**config.mk**
```make
export PLATFORM = ihp-sg13g2
export DESIGN_NAME = rot_addr_nav
export DESIGN_NICKNAME = d
export VERILOG_FILES = /design/src/rtl/rot_addr_nav.sv
export SDC_FILE = /design/constraint.sdc
export NUM_CORES = 1
export LEC_CHECK = 0
export BUFFER_PORTS_ARGS = -buffer_cell sg13g2_buf_2
export CORE_MARGIN = 20
export CORE_UTILIZATION = 30
export CTS_CLUSTER_DIAMETER = 150
export DETAILED_ROUTE_END_ITERATION = 8
export PLACE_DENSITY = 0.58
export SYNTH_ARGS = -nofsm -noshare
export SYNTH_HDL_FRONTEND = slang
export SYNTH_SLANG_ARGS = --single-unit
```
**constraint.sdc**
```tcl
create_clock -name clk -period 2.2 [get_ports clk]
set_clock_uncertainty 0.1 [all_clocks]
set_input_delay 0.22 -clock clk [delete_from_list [all_inputs] [get_ports clk]]
set_output_delay 0.22 -clock clk [all_outputs]
set_load 0.01 [all_outputs]
```
**src/rtl/rot_addr_nav.sv**
```systemverilog
// Multi-channel address navigator driven by a quadrature rotary encoder and push button.
// Each detent steps the selected channel up or down (wrap or saturate), accelerating on fast turns.
module rot_addr_nav #(
    parameter int CHANNELS    = 4,
    parameter int SEL_WIDTH   = 2,
    parameter int ADDR_WIDTH  = 5,
    parameter int ADDR_MAX    = 2**ADDR_WIDTH-1,
    parameter int MODE_SAT    = 0,
    parameter int FAST_STEP   = 4,
    parameter int FAST_WINDOW = 200000
) (
    input  logic                           clk,
    input  logic                           rst,
    input  logic                           en,
    input  logic                           rot_a,
    input  logic                           rot_b,
    input  logic                           rot_ctr,
    input  logic [SEL_WIDTH-1:0]           sel,
    output logic [ADDR_WIDTH-1:0]          addr,
    output logic [CHANNELS*ADDR_WIDTH-1:0] addr_all,
    output logic                           step_pulse,
    output logic                           step_dir
);

    localparam int AW1   = ADDR_WIDTH + 1;
    localparam int GAP_W = $clog2(FAST_WINDOW + 1);

    localparam logic [ADDR_WIDTH:0] MAX_X   = AW1'(ADDR_MAX);
    localparam logic [ADDR_WIDTH:0] RANGE_X = AW1'(ADDR_MAX + 1);
    localparam logic [ADDR_WIDTH:0] FAST_X  = AW1'(FAST_STEP);
    localparam logic [ADDR_WIDTH:0] ONE_X   = AW1'(1);
    localparam logic [GAP_W-1:0]    WIN_X   = GAP_W'(FAST_WINDOW);

    // Bit order in the input pipeline: [2] = push, [1] = phase B, [0] = phase A.
    logic [2:0] sync1_q, sync1_d;
    logic [2:0] sync2_q, sync2_d;
    logic [2:0] hist_q,  hist_d;

    logic up_q,   up_d;
    logic down_q, down_d;
    logic push_q, push_d;

    logic [ADDR_WIDTH-1:0] ch_q [CHANNELS];
    logic [ADDR_WIDTH-1:0] ch_d [CHANNELS];
    logic [GAP_W-1:0]      gap_q, gap_d;
    logic                  step_dir_q, step_dir_d;
    logic                  step_pulse_q, step_pulse_d;

    logic                  sel_ok;
    logic                  step_req;
    logic [ADDR_WIDTH:0]   cur_x;
    logic [ADDR_WIDTH:0]   stp_x;
    logic [ADDR_WIDTH:0]   sum_x;
    logic [ADDR_WIDTH:0]   nxt_x;

    // Synchroniser, edge history and a registered decode stage; runs regardless of en.
    always_comb begin
        sync1_d = {rot_ctr, rot_b, rot_a};
        sync2_d = sync1_q;
        hist_d  = sync2_q;
        down_d  = sync2_q[0] & ~hist_q[0] & ~sync2_q[1];
        up_d    = sync2_q[1] & ~hist_q[1] & ~sync2_q[0];
        push_d  = sync2_q[2] & ~hist_q[2];
    end

    always_comb begin
        sel_ok = 32'(sel) < 32'(CHANNELS);
        addr   = '0;
        for (int i = 0; i < CHANNELS; i++) begin
            if (32'(sel) == 32'(i)) addr = ch_q[i];
        end
    end

    for (genvar g = 0; g < CHANNELS; g++) begin : g_all
        assign addr_all[g*ADDR_WIDTH +: ADDR_WIDTH] = ch_q[g];
    end

    // Step arithmetic is done one bit wider so the wrap/clamp compares cannot overflow.
    always_comb begin
        cur_x = {1'b0, addr};
        stp_x = ((up_q == step_dir_q) && (gap_q < WIN_X)) ? FAST_X : ONE_X;
        sum_x = cur_x + stp_x;
        if (up_q) begin
            if (sum_x > MAX_X) nxt_x = (MODE_SAT != 0) ? MAX_X : sum_x - RANGE_X;
            else               nxt_x = sum_x;
        end else begin
            if (cur_x < stp_x) nxt_x = (MODE_SAT != 0) ? '0 : cur_x + RANGE_X - stp_x;
            else               nxt_x = cur_x - stp_x;
        end
    end

    // NOTE: every signal written here gets a default first, so no path can infer a latch.
    always_comb begin
        ch_d         = ch_q;
        gap_d        = (gap_q == WIN_X) ? gap_q : gap_q + 1'b1;
        step_dir_d   = step_dir_q;
        step_pulse_d = 1'b0;
        step_req     = (up_q | down_q) & en & sel_ok;

        if (push_q) begin
            // A push wins over a coincident step; the step leaves no trace.
            for (int i = 0; i < CHANNELS; i++) begin
                if (32'(sel) == 32'(i)) ch_d[i] = '0;
            end
        end else if (step_req) begin
            step_dir_d = up_q;
            gap_d      = '0;
            if (nxt_x != cur_x) begin
                step_pulse_d = 1'b1;
                for (int i = 0; i < CHANNELS; i++) begin
                    if (32'(sel) == 32'(i)) ch_d[i] = nxt_x[ADDR_WIDTH-1:0];
                end
            end
        end
    end

    // NOTE: sequential state uses <= so every flop samples pre-edge values regardless of order.
    always_ff @(posedge clk) begin
        if (rst) begin
            sync1_q      <= '0;
            sync2_q      <= '0;
            hist_q       <= '0;
            up_q         <= 1'b0;
            down_q       <= 1'b0;
            push_q       <= 1'b0;
            gap_q        <= WIN_X;
            step_dir_q   <= 1'b0;
            step_pulse_q <= 1'b0;
            // NOTE: the channel array is a handful of flops, not a RAM, so it is reset like any other state.
            for (int i = 0; i < CHANNELS; i++) ch_q[i] <= '0;
        end else begin
            sync1_q      <= sync1_d;
            sync2_q      <= sync2_d;
            hist_q       <= hist_d;
            up_q         <= up_d;
            down_q       <= down_d;
            push_q       <= push_d;
            gap_q        <= gap_d;
            step_dir_q   <= step_dir_d;
            step_pulse_q <= step_pulse_d;
            for (int i = 0; i < CHANNELS; i++) ch_q[i] <= ch_d[i];
        end
    end

    assign step_pulse = step_pulse_q;
    assign step_dir   = step_dir_q;

endmodule

```
==> summary.txt, run 1 <==
drt via density: 5.31
Synth top area share: 52.2%
Synth top cells by count: dfrbpq_1 (52), nand2_1 (32), nor2_1 (24), nor2b_1 (19), xnor2_1 (14)
layout net count: 376
max-fanout violation count: 0
CTS max path bufs: 2
total core area: 0.0159 mm²
Yosys top cell by area: dfrbpq_1
max-slew violations: 0
Post-Synthesis Cells: 273
global route overflow: 0
Tightest Hold Check Type: register to register
share of the yosys chip area belonging to registers: 52.2%
initial antenna violation count: 0
Avg Cell Area, Syn: 17.9 µm²
filler cell count: 1049
area of the multi-input gates: 0.00217 mm²
max_slew headroom: 87.1%
Die Area: 0.0281 mm²
r2r worst-path depth: 6
DPL Wire Length: 6350 µm
Die Wd: 168 µm
n_taps: 0
share of post-route cells with drive strength above 1: 11.9%
status: complete, no violations
RD Place Congestion: 0.491
FF+latch count, synth: 52
num ports: 35
row cnt: 33
Worst IR Drop VDD: 5010 µV
CTS buffer count: 9
leak pwr: 651 nW
first-pass GRT wire length: 13000 µm
final setup vio count: 0
WP data arrival: 1.69 ns
root buffer cell: buf_4
register area: 0.00255 mm²
largest net degree at the start of global routing: 9
drt wl/cell: 22.2 µm
worst-path fanout max: 6
final period utilization: 75.3%
CTS clk-pin slew, worst paths: 0.05 ns
# port buffers: 34
Antenna Cells: 0
CP Launch Type: register
final setup TNS: 0 ns
max-cap check violation count: 0
Post-Syn Area: 0.00488 mm²
Sinks on Clock Net: 52
vias in the first global route: 2044
Final ANT Viol Nets: 0
total routing usage reported by global routing: 4.20%
hold path depth: 1
# DRC: 0
drt first-iter violations: 74
Hold Fails Final Rpt: 0
Distinct cells, synth: 30
Worst Max-Slew Pin Slew: 0.323 ns
Yosys warning count: 1
initial core utilization: 30.8%
Period minus WS final: 1.66 ns
WL final: 8200 µm
post-cts sizing count: 0
clock tree from TritonCTS: done
critical path required time: 2.23 ns
Worst-Skew Late Latency: 0.24 ns
via count: 1965
ys flop type: dfrbpq_1
H-tree depth: 3
Fmax: 604 MHz
RSZ-0062 raised after global routing: false
crit end category: register
drt pass-1 iters: 4
WHS: 0.133 ns
pwr/cell area: 316 mW/mm²
top cells by area, synth: dfrbpq_1 (52%), mux2_1 (4.8%), nand2_1 (4.8%)
WS Path Type: register to register
die height: 168 µm
P&R area growth vs syn: 17.0%
count leader, synth: dfrbpq_1
worst paths after layout:
kind	to	slack, ns	start
worst min-delay path	push_q	0.13	hist_q[2]
worst max-delay path	gap_q[17]	0.54	gap_q[0]
worst max register to register	gap_q[17]	0.54	gap_q[0]
worst min register to register	push_q	0.13	hist_q[2]
through the flow:
stage               std cells  instance area, µm²  power, mW  util (%)  setup slack, ns
finish                    370                5710       1.80      36.0            0.544
CTS                       367                5660       1.82      35.7            0.559
global placement          354                5510       1.45      34.7            0.554
detailed placement        354                5510       1.46      34.7            0.484
global route              370                5710       1.87      36.0            0.415
floorplan                 324                5250       1.42         -            0.681
cells by family after synthesis:
family,Yosys count,synth area share (%)
AND/OR/NAND/NOR,122,21.5
flip-flops,52,52.2
AO/OA/AOI/OAI,39,8.25
buffers and inverters,21,3.23
XOR/XNOR,20,5.95
multiplexers,18,8.73
other,1,0.149
worst max-delay path: stages (launching register included):
cell,delay [ns]
dfrbpq_1,0.23
nand4_1,0.29
nor4_2,0.24
and4_1,0.29
nand4_1,0.15
xnor2_1,0.12
a21o_1,0.11
registers in the layout (all words and copies together) (netlist names), 3 cells and up:
name	count
sync1_q	3
addr_all	20
gap_q	18
hist_q	3
hist_d	3
cell usage in the layout, fill, tap and decap left out, drive strengths merged, types with 2 or more instances in the layout:
cell          n
tiehi        52
a21o          9
nor4          3
mux4          5
nor2         24
nand2        32
xor2          6
and2         13
nand2b       12
inv          12
xnor2        14
nor3          6
buf          52
dlygate4sd3   3
mux2         13
nor2b        19
and3          2
a22oi         6
a21oi        10
nand4         4
nand3         3
o21ai        13
dfrbpq       52
routing by layer:
layer | routed length, µm | GRT usage, %
Metal2 | 4400 | 10.2
Metal4 | 42 | 0
Metal5 | 0 | 0
Metal3 | 3760 | 6.97
where the power goes:
group | total [mW] | switching, mW | internal (mW)
logic | 0.133 | 0.0695 | 0.0635
registers | 1.31 | 0.0140 | 1.29
clock network | 0.363 | 0.206 | 0.156
timing repair:
action / in CTS / in global routing
setup buffers: 0 / 0
setup endpoints to repair: 0 / 0
endpoints found under the hold margin: 0 / 3
hold buffers: 0 / 3
layout make-up:
class	instances	share of cell area (%)
inverter	8	0.762
multi-input combinational	199	38.0
clock buffer	9	2.29
clock inverter	4	0.381
timing repair buffer	46	7.40
tie	52	6.61
sequential	52	44.6
(Power assumes the default switching activity.)
==> run 2, diff against run 1 <==
==> constraint.sdc (replaced) <==
create_clock -name clk -period 1.7 [get_ports clk]
set_clock_uncertainty 0.1 [all_clocks]
set_input_delay 0.17 -clock clk [delete_from_list [all_inputs] [get_ports clk]]
set_output_delay 0.17 -clock clk [all_outputs]
set_load 0.01 [all_outputs]
==> run 2 against run 1 <==
Global-route usage up 0.14 points; sequential power increased by 29%; maximum frequency increased by 6.2%; wire length rose by 3.5%; power grew 30%; combinational power rose by 29%; hold slack lost 0.047 ns; first-iteration DRC count is 6.8% lower; cell area is 0.13% higher; utilization about the same; sequential share of layout area is 0.057 points lower; setup slack worse by 0.40 ns.
==> summary.txt, run 2 (same netlist as run 1, synthesis figures left out) <==
status: complete, no violations
placed cell areas: 0.00552 mm²
drt pass-1 iters: 4
Finished Core Util: 36.1%
Antenna Cells: 0
crit end category: register
Hold Fails Final Rpt: 0
pwr/cell area: 409 mW/mm²
layout net count: 377
first-pass GRT wire length: 13600 µm
final period utilization: 91.8%
via count: 2017
Design Area, Final: 0.00572 mm²
Die Wd: 168 µm
clock tree from TritonCTS: done
die height: 168 µm
Pint: 1.96 mW
combinational power share: 7.3%
Worst Max-Slew Pin Slew: 0.336 ns
total core area: 0.0159 mm²
WHS: 0.0863 ns
Switch Pwr: 381 µW
max_slew headroom: 86.6%
largest net degree at the start of global routing: 9
Power, Total: 2.34 mW
Final ANT Viol Nets: 0
CTS clk-pin slew, worst paths: 0.05 ns
Worst R2R End: gap_q[17]
WS Path Type: register to register
num ports: 35
worst-path fanout max: 6
drt via density: 5.44
DPL Wire Length: 6490 µm
global route overflow: 0
# port buffers: 34
final setup TNS: 0 ns
max reg flops: 20
RSZ-0062 raised after global routing: false
Fmax: 641 MHz
Worst IR Drop VDD: 12100 µV
most frequent cells in the layout: dfrbpq_1 (52), tiehi (52), buf_2 (34), nand2_1 (32), nor2_1 (24)
RD Place Congestion: 0.490
clock share of power: 20.4%
WP data arrival: 1.59 ns
CP Launch Type: register
row cnt: 33
CTS buffer count: 9
share of post-route cells with drive strength above 1: 11.9%
crit path to: gap_q[17]
r2r worst-path depth: 6
Sinks on Clock Net: 52
drt wl/cell: 22.9 µm
Tightest Hold Check Type: primary input to register
total routing usage reported by global routing: 4.34%
initial antenna violation count: 0
initial core utilization: 30.8%
Period minus WS final: 1.56 ns
P&R area growth vs syn: 17.2%
# DRC: 0
Die Area: 0.0281 mm²
max-fanout violation count: 0
Sequential Power Share: 72.3%
max-cap check violation count: 0
CTS max path bufs: 2
Critical Path Start: gap_q[0]
root buffer cell: buf_4
max-slew violations: 0
H-tree depth: 3
vias in the first global route: 2059
leak pwr: 648 nW
n_taps: 0
critical path required time: 1.73 ns
Sw Ratio: 16.3%
drt first-iter violations: 69
# Post-CTS Setup Buffers: 0
Worst-Skew Late Latency: 0.24 ns
WL final: 8490 µm
Reg2Reg Setup Slack: 0.14 ns
final setup vio count: 0
FF-to-FF Start: gap_q[0]
run 2: cell types whose count changed in the layout (fill, tap and decap cells not counted), sizes merged:
cell  delta
buf      +1
run 2: repair_timing:
item	CTS	global route
endpoints found under the setup margin	0	0
hold buffers	3	0
hold endpoints to repair	3	0
gates resized for setup	0	0
run 2: stage by stage:
step / worst slack (ns) / cells
after global placement: 0.148 / 355
after CTS: 0.140 / 371
after global routing: 0.00307 / 371
final: 0.140 / 371
after floorplan: 0.207 / 324
after detailed placement: 0.105 / 355
run 2: how the worst min path moves through the flow:
stage | from | end | cells after the start
2_1_floorplan | hist_q[2] | push_q | 1
3_3_place_gp | hist_q[2] | push_q | 1
3_5_place_dp | hist_q[2] | push_q | 1
4_1_cts | rst | addr_all[13] | 3
5_1_grt | rst | addr_all[8] | 3
6_report | rst | addr_all[13] | 3
run 2: routing by layer:
| metal | wire length [µm] | GRT usage (%) | up-vias |
|---|---|---|---|
| Metal3 | 3780 | 6.75 | 33 |
| Metal1 | - | - | 1108 |
| Metal2 | 4540 | 11.1 | 876 |
| Metal5 | 0 | 0 | - |
| Metal4 | 162 | 0 | 0 |
run 2: worst max-delay path, cell delays in order, from the launching register on:
cell      delay [ns]
dfrbpq_1        0.24
nand4_1         0.16
nor4_2          0.23
and4_1          0.30
nand4_1         0.18
xnor2_1         0.12
a21o_1          0.12
run 2: power groups by stage:
| stage | logic, mW | clock network (mW) | registers (mW) |
|---|---|---|---|
| floorplan | 0.125 | 0 | 1.71 |
| global placement | 0.166 | 0 | 1.72 |
| detailed placement | 0.167 | 0 | 1.72 |
| CTS | 0.172 | 0.504 | 1.69 |
| global route | 0.192 | 0.540 | 1.69 |
| finish | 0.172 | 0.476 | 1.69 |
run 2: area by class of cell:
type	count	area [µm²]
clock inverter	4	21.8
multi-input combinational	199	2170
sequential	52	2550
clock buffer	9	131
timing repair buffer	47	430
inverter	8	43.5
fill	1049	10100
tie	52	377
